[src/rtl/trigger_net_pkg.sv]
// Shared types and helpers for the trigger network controller.
// Latency: n/a (types and a pure function only).
// Backpressure: n/a.
package trigger_net_pkg;

    typedef enum logic [1:0] {
        IDLE = 2'd0,
        RUN  = 2'd1,
        DONE = 2'd2
    } net_state_t;

    // Widest counter the saturating helper can handle.
    localparam int unsigned SAT_MAX_W = 64;

    // Increment value, holding at the all-ones code of a width-bit counter.
    // Callers zero-extend into and truncate out of SAT_MAX_W bits.
    function automatic logic [SAT_MAX_W-1:0] sat_inc(
        input logic [SAT_MAX_W-1:0] value,
        input int unsigned          width
    );
        logic [SAT_MAX_W-1:0] limit;
        if (width >= SAT_MAX_W) begin
            limit = '1;
        end else begin
            limit = (SAT_MAX_W'(1) << width) - SAT_MAX_W'(1);
        end
        sat_inc = (value >= limit) ? value : value + SAT_MAX_W'(1);
    endfunction

endpackage

[src/rtl/trigger_net_reduce.sv]
// AND-reduces per-trigger sleep/sync_sleep/waited flags; flags all_sync_sleep rising edges.
// Latency: reductions are combinational (0 cycles); edge flag uses a 1-cycle registered history.
// Backpressure: none; pure broadcast of flags every cycle.
module trigger_net_reduce #(
    parameter int NUM_ACTORS = 4
) (
    input  logic                  clk,
    input  logic                  rst_n,
    input  logic                  clr,
    input  logic [NUM_ACTORS-1:0] sleep,
    input  logic [NUM_ACTORS-1:0] sync_sleep,
    input  logic [NUM_ACTORS-1:0] waited,
    output logic                  all_sleep,
    output logic                  all_sync_sleep,
    output logic                  all_waited,
    output logic                  sync_rise
);

    logic sync_prev;

    // Triggers consume these in the cycle they are produced, so no register here.
    assign all_sleep      = &sleep;
    assign all_sync_sleep = &sync_sleep;
    assign all_waited     = &waited;
    assign sync_rise      = all_sync_sleep & ~sync_prev;

    // Previous all_sync_sleep; cleared at run entry so a phase already active counts once.
    always_ff @(posedge clk) begin
        if (!rst_n) begin
            sync_prev <= 1'b0;
        end else if (clr) begin
            sync_prev <= 1'b0;
        end else begin
            sync_prev <= all_sync_sleep;
        end
    end

endmodule

[src/rtl/trigger_network_controller.sv]
// Network scheduler: fans ap_start out to NUM_ACTORS triggers, reduces their flags, collects done.
// Latency: trig_start one cycle after ap_start is sampled; ap_done one cycle after the last done.
// Backpressure: each trig_start is held until its trigger is idle and accepts; optional watchdog
// (macro TRIGGER_NET_WATCHDOG_EN) aborts a run that stalls for WDOG_CYCLES without a new done.
module trigger_network_controller
    import trigger_net_pkg::*;
#(
    parameter int NUM_ACTORS  = 4,
    parameter int CNT_W       = 32,
    parameter int WDOG_CYCLES = 1048576
) (
    input  logic                  ap_clk,
    input  logic                  ap_rst_n,
    input  logic                  ap_start,
    output logic                  ap_done,
    output logic                  ap_idle,
    output logic                  ap_ready,
    output logic [NUM_ACTORS-1:0] trig_start,
    input  logic [NUM_ACTORS-1:0] trig_idle,
    input  logic [NUM_ACTORS-1:0] trig_done,
    input  logic [NUM_ACTORS-1:0] trig_sleep,
    input  logic [NUM_ACTORS-1:0] trig_sync_sleep,
    input  logic [NUM_ACTORS-1:0] trig_waited,
    output logic                  all_sleep,
    output logic                  all_sync_sleep,
    output logic                  all_waited,
`ifdef TRIGGER_NET_WATCHDOG_EN
    output logic                  wdog_error,
`endif
    output logic [CNT_W-1:0]      sync_rounds,
    output logic [CNT_W-1:0]      run_cycles
);

    // Reject configurations the counters and masks cannot represent.
    if (NUM_ACTORS < 1 || CNT_W < 1 || CNT_W > int'(SAT_MAX_W) || WDOG_CYCLES < 1) begin : g_bad_cfg
        $error("trigger_network_controller: unsupported parameter set");
    end

    net_state_t            state;
    net_state_t            state_nxt;
    logic [NUM_ACTORS-1:0] started_mask;
    logic [NUM_ACTORS-1:0] started_nxt;
    logic [NUM_ACTORS-1:0] done_mask;
    logic [NUM_ACTORS-1:0] done_nxt;
    logic                  run_entry;
    logic                  sync_rise;

    trigger_net_reduce #(
        .NUM_ACTORS (NUM_ACTORS)
    ) u_reduce (
        .clk            (ap_clk),
        .rst_n          (ap_rst_n),
        .clr            (run_entry),
        .sleep          (trig_sleep),
        .sync_sleep     (trig_sync_sleep),
        .waited         (trig_waited),
        .all_sleep      (all_sleep),
        .all_sync_sleep (all_sync_sleep),
        .all_waited     (all_waited),
        .sync_rise      (sync_rise)
    );

`ifdef TRIGGER_NET_WATCHDOG_EN
    localparam int WDOG_W = $clog2(WDOG_CYCLES) + 1;

    logic [WDOG_W-1:0] wdog_cnt;
    logic              wdog_hit;

    assign wdog_hit = (state == RUN) && (wdog_cnt == WDOG_W'(WDOG_CYCLES));
`endif

    assign run_entry = (state == IDLE) && ap_start;

    // State register.
    always_ff @(posedge ap_clk) begin
        if (!ap_rst_n) begin
            state <= IDLE;
        end else begin
            state <= state_nxt;
        end
    end

    // Next state, start fan-out, done collection and kernel handshake outputs.
    always_comb begin
        state_nxt   = state;
        trig_start  = '0;
        ap_done     = 1'b0;
        ap_idle     = 1'b0;
        started_nxt = started_mask;
        done_nxt    = done_mask;
        case (state)
            IDLE: begin
                ap_idle = 1'b1;
                if (ap_start) begin
                    state_nxt = RUN;
                end
            end
            RUN: begin
                trig_start  = ~started_mask;
                started_nxt = started_mask | (~started_mask & trig_idle);
                // trig_done is also high while a trigger idles; only a busy, started one counts.
                done_nxt    = done_mask | (started_mask & trig_done & ~trig_idle);
                if (&done_nxt) begin
                    state_nxt = DONE;
                end
`ifdef TRIGGER_NET_WATCHDOG_EN
                if (wdog_hit) begin
                    state_nxt = DONE;
                end
`endif
            end
            DONE: begin
                ap_done   = 1'b1;
                state_nxt = IDLE;
            end
            default: begin
                state_nxt = IDLE;
            end
        endcase
    end

    assign ap_ready = ap_done;

    // Run bookkeeping: masks and statistics clear on start, update in RUN, hold otherwise.
    always_ff @(posedge ap_clk) begin
        if (!ap_rst_n) begin
            started_mask <= '0;
            done_mask    <= '0;
            sync_rounds  <= '0;
            run_cycles   <= '0;
        end else if (run_entry) begin
            started_mask <= '0;
            done_mask    <= '0;
            sync_rounds  <= '0;
            run_cycles   <= '0;
        end else if (state == RUN) begin
            started_mask <= started_nxt;
            done_mask    <= done_nxt;
            run_cycles   <= CNT_W'(sat_inc(SAT_MAX_W'(run_cycles), CNT_W));
            if (sync_rise) begin
                sync_rounds <= CNT_W'(sat_inc(SAT_MAX_W'(sync_rounds), CNT_W));
            end
        end
    end

`ifdef TRIGGER_NET_WATCHDOG_EN
    // Stall watchdog: restarts on every newly finished trigger; error is sticky until next start.
    always_ff @(posedge ap_clk) begin
        if (!ap_rst_n) begin
            wdog_cnt   <= '0;
            wdog_error <= 1'b0;
        end else if (run_entry) begin
            wdog_cnt   <= '0;
            wdog_error <= 1'b0;
        end else if (state == RUN) begin
            if (|(done_nxt & ~done_mask)) begin
                wdog_cnt <= '0;
            end else begin
                wdog_cnt <= WDOG_W'(sat_inc(SAT_MAX_W'(wdog_cnt), WDOG_W));
            end
            if (wdog_hit) begin
                wdog_error <= 1'b1;
            end
        end
    end
`endif

endmodule

[config.mk]
export PLATFORM = asap7
export DESIGN_NAME = trigger_network_controller
export DESIGN_NICKNAME = d
export VERILOG_FILES = /design/src/rtl/trigger_net_pkg.sv /design/src/rtl/trigger_net_reduce.sv /design/src/rtl/trigger_network_controller.sv
export SDC_FILE = /design/constraint.sdc
export NUM_CORES = 1
export LEC_CHECK = 0
export ABC_AREA = 1
export BUFFER_PORTS_ARGS = -buffer_cell BUFx4_ASAP7_75t_R
export CAP_MARGIN = 0
export CORE_ASPECT_RATIO = 0.9
export CORE_MARGIN = 3
export CORE_UTILIZATION = 55
export CORNER = BC
export CTS_CLUSTER_DIAMETER = 50
export DETAILED_ROUTE_END_ITERATION = 12
export PLACE_DENSITY = 0.88
export SKIP_LAST_GASP = 1
export SYNTH_ARGS = -nofsm -noshare
export SYNTH_HDL_FRONTEND = slang
export SYNTH_HIERARCHICAL = 1
export SYNTH_MINIMUM_KEEP_SIZE = 0
export SYNTH_SLANG_ARGS = --single-unit
[constraint.sdc]
# times in ps, capacitances in fF
create_clock -name ap_clk -period 240 [get_ports ap_clk]
set_input_delay 0 -clock ap_clk [delete_from_list [all_inputs] [get_ports ap_clk]]
set_output_delay 0 -clock ap_clk [all_outputs]
set_load 1 [all_outputs]
=== Word level (Yosys, flattened, before mapping) ===
Index checks and enable logic that the tools add are counted.

* Bits in registers: 75
* Logic and storage cells: 42
* Output and inout port bits: 74

* Magnitude comparators: 2
* Mux-type cells: 6
* Reductions and logical operators: 10
* Equality and inequality tests: 4
* Add/sub/neg operators: 2
* Bitwise gates (word level): 12

{| class="wikitable"
|+ Operator list
! cell !! number
|-
| $add A32 B1 Y32 const B || 2
|-
| $ge A32 B32 Y1 const B || 2
|-
| $reduce_and A4 Y1 || 4
|-
| $and A4 B4 Y4 || 3
|-
| $not A4 Y4 || 2
|-
| $or A4 B4 Y4 || 2
|-
| $mux W2 || 2
|-
| $mux W4 || 1
|-
| $ne A2 B2 Y1 const B || 2
|-
| $not A1 Y1 || 4
|-
| $pmux W2 S2 || 1
|-
| $reduce_and A2 Y1 || 2
|-
| $reduce_and A3 Y1 || 1
|-
| $eq A2 B1 Y1 const B || 1
|-
| $eq A2 B2 Y1 const B || 1
|-
| $logic_not A2 Y1 || 1
|-
| $mux W1 || 2
|-
| $reduce_or A2 Y1 || 1
|-
| $and A1 B1 Y1 || 1
|-
| $logic_and A1 B1 Y1 || 1
|}

=== Logic depth before layout (Yosys ltp) ===
Gate-level depths: netlist of the first run.

* Depth after elaboration: 6
* Gate-level depth with buffers: 11
* Depth with buffers taken out: 9

=== Modules after synthesis ===
Netlist of the first run, hierarchy kept.

{| class="wikitable"
|+ Modules (own cells, without submodules)
! module !! area an instance (um2) !! cells an instance !! seq. area each (um2) !! instances
|-
| trigger_network_controller || 80.103 || 699 || 21.578 || 1
|-
| trigger_net_reduce || 1.371 || 11 || 0.292 || 1
|}

=== Least setup slack after synthesis of the first run ===
Ideal clock, no wire load.

* Path kind: flip-flop to flip-flop
* Start point: register sync_rounds[0]
* End point: register sync_rounds[10]
* Period minus slack after synthesis: 220.2 ps
* Stages on the path, launching flop included: 11
* Arrival: 206.3 ps
* Setup slack: 19.8 ps
* Library setup time: 13.9 ps
* Path buffers: 2
* Cells stage by stage: DFFHQNx1 -> NOR2x2 -> NAND2x2 -> NOR2x2 -> NAND2x2 -> OAI21x1 -> BUFx6f -> NOR2x2 -> BUFx6f -> NAND2x1 -> AOI21x1

* Word-level cells in the longest chain between the ends: 3
* Elaborated cells on any way between the ends: 4
* Classes of those cells: add/sub: 1; order compare: 1; bitwise: 1; reduce/logical: 1

{| class="wikitable"
|+ RTL lines
! item !! RTL line !! RTL
|-
| start: declaration || trigger_network_controller.sv:30 || <nowiki>output logic [CNT_W-1:0] sync_rounds,</nowiki>
|-
| start signal: assignment || trigger_network_controller.sv:141 || <nowiki>sync_rounds <= CNT_W'(sat_inc(SAT_MAX_W'(sync_rounds), CNT_W));</nowiki>
|-
| $ge A32 B32 Y1 || trigger_net_pkg.sv:27 || <nowiki>sat_inc = (value >= limit) ? value : value + SAT_MAX_W'(1);</nowiki>
|-
| $not A1 Y1 (no source line) || n/a ||
|-
| $reduce_and A3 Y1 (no source line) || n/a ||
|}

Parallel ways exist; a longest one is shown, timed or not.
A chain may end at the register's enable or synchronous reset.

=== Final worst setup path of the first run ===
* Start point: register run_cycles[18]
* End point: register run_cycles[18]

* Word-level cells in the longest chain between the ends: 3
* Elaborated cells on any way between the ends: 4
* Classes of those cells: add/sub: 1; order compare: 1; bitwise: 1; reduce/logical: 1

{| class="wikitable"
|+ RTL lines
! item !! RTL line !! RTL
|-
| start: declaration || trigger_network_controller.sv:31 || <nowiki>output logic [CNT_W-1:0] run_cycles</nowiki>
|-
| start signal: assignment || trigger_network_controller.sv:139 || <nowiki>run_cycles <= CNT_W'(sat_inc(SAT_MAX_W'(run_cycles), CNT_W));</nowiki>
|-
| $ge A32 B32 Y1 || trigger_net_pkg.sv:27 ||
|-
| $not A1 Y1 (no source line) || n/a ||
|-
| $reduce_and A2 Y1 (no source line) || n/a ||
|}

Parallel ways exist; a longest one is shown, timed or not.

==> results.tsv, run 1 <==
stage	metric	value	unit
status	status	complete, no violations	
synthesis	top post-synthesis cells by area	DFFHQNx1 (27%), NAND2x1 (15%), NOR2x1 (14%)	
cells_and_area	fillers	729	
cts	Reg clk slew, reported paths	18	ps
cts	CTS max path bufs	2	
worst_hold_path	hold depth	5	
timing	fin. max-slew vios	0	
routing	drt drc	0	
global_route	largest net degree at the start of global routing	33	
cts	clk root buf	BUFx4	
placed_design	routability cong.	0.5588	
placed_design	dpl hpwl	1.542	mm
synthesis	post-synth cell types	25	
timing	Rel. slew slack	69.68	%
setup_path	CP peak stage delay	50	ps
setup_path	critical path arrival	280	ps
global_route	global-route wire length before repair	2.944	mm
global_route	grt ovf	0	
setup_path	Worst EP required	288	ps
synthesis	share of the synthesized area in the top cell type	26.84	%
synthesis	post-synthesis cell area	81.47	µm²
routing	drt wl/cell	2.047	µm
floorplanning	Die W	18.83	µm
flow_run	MaxCap Viol Count	0	
cells_and_area	Reg area	21.87	µm²
setup_path	crit path cell chain	NOR2x1 -> NAND2x1 -> NOR2x1 -> NAND2x1 -> NOR2x2 -> NOR2x2 -> INVx2 -> NAND2x1 -> AOI21x1	
timing	achievable frequency	4297	MHz
power_and_ir_drop	Peak supply drop	4.295	mV
floorplanning	I/O pins	97	
floorplanning	Core Footprint	141.7	µm²
placed_design	port buffer count	96	
timing	post-route clock period utilization	96.97	%
worst_hold_path	worst min path class	input port to flop	
floorplanning	die area	330.4	µm²
cells_and_area	area of the multi-input gates	52.23	µm²
power_and_ir_drop	Pwr Density	9378	mW/mm²
timing	Hold Worst Slack	6.991	ps
timing	Setup-failing EPs final	0	
setup_path	CP Max Fanout	11	
setup_path	worst reg2reg setup slack	7	ps
cells_and_area	Total Nets Final	867	
cts	clock sinks	75	
setup_path	Critical Setup Path Class	flop to flop	
cells_and_area	share of post-route cells with drive strength above 1	28.15	%
synthesis	most area-hungry cell type in the Yosys netlist	DFFHQNx1	
worst_hold_path	hold path start	ap_rst_n	
synthesis	Syn Area/Cell	0.1148	µm²
floorplanning	Initial Util	57.51	%
routing	DR pass1 iterations	3	
cts	cts bufs inserted	9	
worst_hold_path	Worst Hold End	state[1]	
setup_path	Crit path top cell by count	NAND2x1	
cts	Max H-tree Level	3	
timing	total negative slack	0	ps
cells_and_area	Inserted Diodes	0	
cts	Clock Latency Late Sink	49	ps
routing	detailed-route via count	6138	
timing	final hold vios	0	
synthesis	Synth Warn #	33	
synthesis	Seq cells post-synth	75	
routing	Post-Route WL	1.906	mm
timing	clk_skew	3.528	ps
setup_path	worst reg2reg path endpoint	run_cycles[18]	
routing	Antenna Nets Post-Route	0	
routing	Vias/cell	6.593	
synthesis	sequential fraction of the synthesis area	26.84	%
cells_and_area	Layout area overhead	20.03	%
setup_path	Reg2Reg Depth	9	
routing	Initial DRC Count	82	
synthesis	Syn Nets	733	
setup_path	Crit. End Element	flop	
global_route	vias in the first global route	5859	
synthesis	post-synthesis cell count	710	
timing	RSZ-0062 raised after global routing	no	
timing	Least-Margin Pin Slew	97.03	ps
setup_path	FF-to-FF Start	run_cycles[18]	
cts	post-CTS setup buffer count	0	
setup_path	CP startpoint kind	flop	
cts	TritonCTS clock tree	built	
power_and_ir_drop	leakage	0.06045	µW
global_route	total track usage	6.874	%
setup_path	CP max stage cell	DFFHQNx1	
floorplanning	die height	17.55	µm
floorplanning	num rows	41	
timing	min cycle time layout	232.7	ps
## repair_timing
item / 4_1_cts / 5_1_grt
hold buffers: 28 / 0
gates resized for setup: 0 / 0
endpoints found under the hold margin: 11 / 0
## flip-flops by register name, indices dropped and copies added, names as in the netlist
name and flops:
state 2, run_cycles 32, started_mask 4, sync_rounds 32
done_mask 4, u_reduce/sync_prev 1
## synthesized netlist by cell type
master	count
AND2x2	12
AND3x1	18
AND4x1	6
AO21x1	12
AOI211x1	3
AOI21x1	41
BUFx2	26
BUFx3	8
BUFx4f	1
BUFx6f	2
DFFHQNx1	75
INVx1	96
INVx2	3
NAND2x1	138
NAND2x2	5
NAND3x1	14
NOR2x1	128
NOR2x2	7
NOR3x1	30
OA211x2	4
OA21x2	10
OAI21x1	48
OR2x2	2
OR3x1	1
XOR2x2	20
## where the power goes
part | leakage (µW) | internal [µW] | switching [µW]
logic | 0.0467 | 45.3 | 60.5
registers | 0.0124 | 472 | 2.84
clock network | 0.00135 | 168 | 169
total | 0.0605 | 685 | 232
## layout make-up
cell class / instances / share of cell area (%)
timing repair buffer: 160 / 15.51
tap: 82 / 2.445
clock buffer: 16 / 1.804
sequential: 75 / 22.36
multi-input combinational: 499 / 53.41
inverter: 99 / 4.473
## worst max path at each step
stage                              start  slack, ps         endpoint  cells after the start
after CTS                 run_cycles[18]         12   run_cycles[18]                      9
after floorplan           sync_rounds[0]         20  sync_rounds[10]                     10
after global routing      run_cycles[18]      0.009   run_cycles[18]                      9
after global placement    run_cycles[18]         13   run_cycles[18]                      9
final                     run_cycles[18]          7   run_cycles[18]                      9
after detailed placement  run_cycles[24]          9   run_cycles[28]                      9
## metal layers
metal / GRT usage, % / wire [µm] / vias to the layer above / share of wire [%]
M1: - / - / 2465 / -
M2: 14.17 / 704 / 3267 / 37
M3: 13.88 / 911 / 339 / 48
M4: 4.032 / 245 / 67 / 13
M5: 1.245 / 46 / 0 / 2.4
M6: 0 / 0 / 0 / 0
M7: 0 / 0 / - / 0
## placed cells by master (no fill, tap or decap), drive strengths merged
cell / instances
AOI21: 41
NAND2: 143
AND4: 6
INV: 99
DFFHQN: 75
OR2: 2
OAI21: 48
NAND3: 14
OR3: 1
NOR2: 135
AOI211: 3
AO21: 12
BUF: 176
OA211: 4
AND2: 12
NOR3: 30
OA21: 10
AND3: 18
XOR2: 20
## worst max-delay path: cells and delay by family, from the launching register on
family                 cells  cell delay [ps]
flip-flops                 1               50
buffers and inverters      1               28
AND/OR/NAND/NOR            7              136
AO/OA/AOI/OAI              1               11
## cells by family after synthesis
| kind of cell | count (synthesis) | synth area share, % |
|---|---|---|
| simple gates | 361 | 43.66 |
| compound gates | 118 | 16.50 |
| buf+inv | 136 | 9.055 |
| flops | 75 | 26.84 |
| xor+xnor | 20 | 3.937 |
## stage by stage
stage	area, µm²	util [%]	total power, µW	instances	setup WS, ps
floorplan	81.47	-	559.0	710	19.79
detailed placement	93.98	66.34	589.5	887	9.188
global placement	93.98	66.34	588.5	887	13.07
CTS	97.79	69.02	919.3	931	12.21
finish	97.79	69.02	917.0	931	7.271
global route	97.79	69.02	937.6	931	0.008576
No activity file was read; power rests on OpenSTA's default activity.
==> run 2: changes to the inputs <==
- PLACE_DENSITY: 0.88 -> 0.79
==> run 2 against run 1 <==
Net effect:
- worst setup slack worse by 3.8 ps
- flip-flop and latch count unchanged
- count of clock-buffer cells in the layout down 5
- clock power up 4%
- maximum frequency down 1.6%
- combinational power about the same
- cell count down 0.32%
- die area unchanged
- non-clock buffer count down 3
- core utilization down 0.082 points
==> results.tsv, run 2 (synthesis gave the netlist of run 1 again) <==
stage	metric	value	unit	change
routing	DR pass1 iterations	3		unchanged
cells_and_area	fillers	763		was 729
setup_path	Critical Setup Path Class	flop to flop		unchanged
cells_and_area	Inserted Diodes	0		unchanged
setup_path	CP Max Fanout	33		was 11
routing	drt drc	0		unchanged
floorplanning	die area	330.4	µm²	unchanged
routing	M3 WL	850	µm	was 911 µm
global_route	total track usage	6.869	%	was 6.874%
timing	RSZ-0062 raised after global routing	no		unchanged
timing	min cycle time layout	236.5	ps	was 232.7 ps
power_and_ir_drop	P_sw	249.9	µW	was 231.9 µW
routing	Vias/cell	6.597		was 6.593
timing	post-route clock period utilization	98.55	%	was 96.97%
cts	Clock Latency Late Sink	50	ps	was 49 ps
timing	clk_skew	4.125	ps	was 3.528 ps
setup_path	crit path cell chain	NOR2x1 -> NAND2x1 -> NOR2x1 -> NAND2x1 -> OAI21x1 -> BUFx6f -> OAI21x1 -> NAND2x1 -> NOR2x1		was NOR2x1 -> NAND2x1 -> NOR2x1 -> NAND2x1 -> NOR2x2 -> NOR2x2 -> INVx2 -> NAND2x1 -> AOI21x1
cts	Max H-tree Level	3		unchanged
routing	Post-Route WL	1.871	mm	was 1.906 mm
placed_design	routability cong.	0.5519		was 0.5588
power_and_ir_drop	leakage	0.06022	µW	was 0.06045 µW
cts	CTS max path bufs	2		unchanged
routing	detailed-route via count	6122		was 6138
worst_hold_path	hold path start	ap_rst_n		unchanged
cells_and_area	Total Nets Final	864		was 867
cells_and_area	share of post-route cells with drive strength above 1	28.01	%	was 28.15%
placed_design	dpl hpwl	1.529	mm	was 1.542 mm
setup_path	CP startpoint kind	flop		unchanged
cts	post-CTS setup buffer count	0		unchanged
routing	Antenna Nets Post-Route	0		unchanged
cells_and_area	most common cell after layout, fill and taps aside	NAND2x1		unchanged
power_and_ir_drop	Pwr Density	9517	mW/mm²	was 9378 mW/mm²
timing	total negative slack	0	ps	unchanged
cells_and_area	area of the multi-input gates	52.23	µm²	unchanged
global_route	vias in the first global route	5894		was 5859
routing	Initial DRC Count	104		was 82
cells_and_area	most frequent cells in the layout	NAND2x1 (138), NOR2x1 (128), BUFx4 (105)		unchanged
setup_path	FF-to-FF Start	sync_rounds[18]		was run_cycles[18]
routing	M4 WL	252	µm	was 245 µm
setup_path	crit path launch	sync_rounds[18]		was run_cycles[18]
floorplanning	num rows	41		unchanged
cts	clock sinks	75		unchanged
setup_path	Worst EP required	282	ps	was 288 ps
floorplanning	Initial Util	57.51	%	unchanged
global_route	grt ovf	0		unchanged
routing	M2 WL	715	µm	was 704 µm
power_and_ir_drop	power share of the combinational group	11.4	%	was 11.5%
setup_path	buffers plus inverters on the worst setup path	1		unchanged
floorplanning	I/O pins	97		unchanged
routing	drt wl/cell	2.016	µm	was 2.047 µm
timing	final hold vios	0		unchanged
setup_path	Crit path max-delay family	simple AND/OR/NAND/NOR gates		unchanged
cts	Reg clk slew, reported paths	19	ps	was 18 ps
timing	fin. max-slew vios	0		unchanged
worst_hold_path	worst min path class	input port to flop		unchanged
power_and_ir_drop	Clock power frac	37.6	%	was 36.7%
timing	Least-Margin Pin Slew	122.1	ps	was 97.03 ps
setup_path	Crit. End Element	flop		unchanged
cts	cts bufs inserted	9		unchanged
timing	Setup-failing EPs final	0		unchanged
power_and_ir_drop	Peak supply drop	3.510	mV	was 4.295 mV
cts	TritonCTS clock tree	built		unchanged
floorplanning	Die W	18.83	µm	unchanged
global_route	largest net degree at the start of global routing	34		was 33
power_and_ir_drop	Sw Ratio	26.88	%	was 25.28%
cts	clk root buf	BUFx4		unchanged
flow_run	MaxCap Viol Count	0		unchanged
setup_path	critical path arrival	278	ps	was 280 ps
status	status	complete, no violations		unchanged
cells_and_area	final design utilization	68.94	%	was 69.02%
setup_path	CP max stage cell	DFFHQNx1		unchanged
timing	Rel. slew slack	61.85	%	was 69.68%
power_and_ir_drop	Reg power frac	51.0	%	was 51.8%
placed_design	port buffer count	96		unchanged
cells_and_area	biggest regs	run_cycles x32, sync_rounds x32		unchanged
cells_and_area	Layout area overhead	19.88	%	was 20.03%
power_and_ir_drop	Pint	679.6	µW	was 685.1 µW
floorplanning	die height	17.55	µm	unchanged
global_route	global-route wire length before repair	2.970	mm	was 2.944 mm
floorplanning	Core Footprint	141.7	µm²	unchanged
cells_and_area	Reg area	21.87	µm²	unchanged
timing	achievable frequency	4228	MHz	was 4297 MHz
setup_path	CP peak stage delay	51	ps	was 50 ps
[run 2: cell count changes in the layout (fill, tap and decap cells not counted)]
cell    change
INVx3       +4
INVx6       +1
BUFx2       -1
BUFx12      -1
BUFx3       -4
BUFx24      +1
INVx2       +1
INVx1       -1
BUFx4f      -4
BUFx6f      +1
[run 2: metrics by stage]
stage               area, µm²  instances  setup slack (ps)  hold WS [ps]  total power, µW
global placement        93.79        884             11.83         20.67            588.3
detailed placement      93.79        884             7.986         20.89            589.3
CTS                     97.67        928             13.11         3.682            932.3
global route            97.67        928            0.1756         4.332            950.1
finish                  97.67        928             3.469         5.842            929.5
floorplan               81.47        710             19.79      0.007193            559.0
[run 2: tightest hold or removal path, cell delays in order]
cell    delay, ps
BUFx2          10
BUFx4          17
BUFx2          15
AND3x1         12
BUFx2          12
[run 2: cell type report]
class	count	area share [%]
Multi-Input combinational cell	499	53.47
Sequential cell	75	22.39
Timing Repair Buffer	157	15.32
Inverter	99	4.493
Tap cell	82	2.448
Clock buffer	11	1.463
Clock inverter	5	0.4180
[run 2: power groups by stage]
stage / sequential (µW) / combinational, µW / clock, µW
2_1_floorplan: 493 / 66.4 / 0
3_3_place_gp: 493 / 95.5 / 0
3_5_place_dp: 493 / 96.3 / 0
4_1_cts: 474 / 105 / 352
5_1_grt: 474 / 110 / 366
6_report: 474 / 106 / 350
[run 2: path summary, 6_finish.rpt]
kind	endpoint	depth (start not counted)	slack, ps
worst max-delay path	sync_rounds[17]	9	3
worst min-delay path	state[1]	5	6
worst max register to register	sync_rounds[17]	9	3
worst min register to register	run_cycles[2]	1	41
[run 2: routing by layer]
| metal | vias to the layer above | share of wire [%] | GRT usage [%] |
|---|---|---|---|
| M1 | 2459 | - | - |
| M2 | 3264 | 38 | 14.59 |
| M3 | 343 | 45 | 13.31 |
| M4 | 56 | 13 | 4.148 |
| M5 | 0 | 2.8 | 1.354 |
| M6 | 0 | 0 | 0 |
| M7 | - | 0 | 0 |
[run 2: timing repair]
| item | CTS | global route |
|---|---|---|
| resized for setup | 0 | 0 |
| endpoints found under the hold margin | 11 | 0 |
| hold buffers | 28 | 0 |
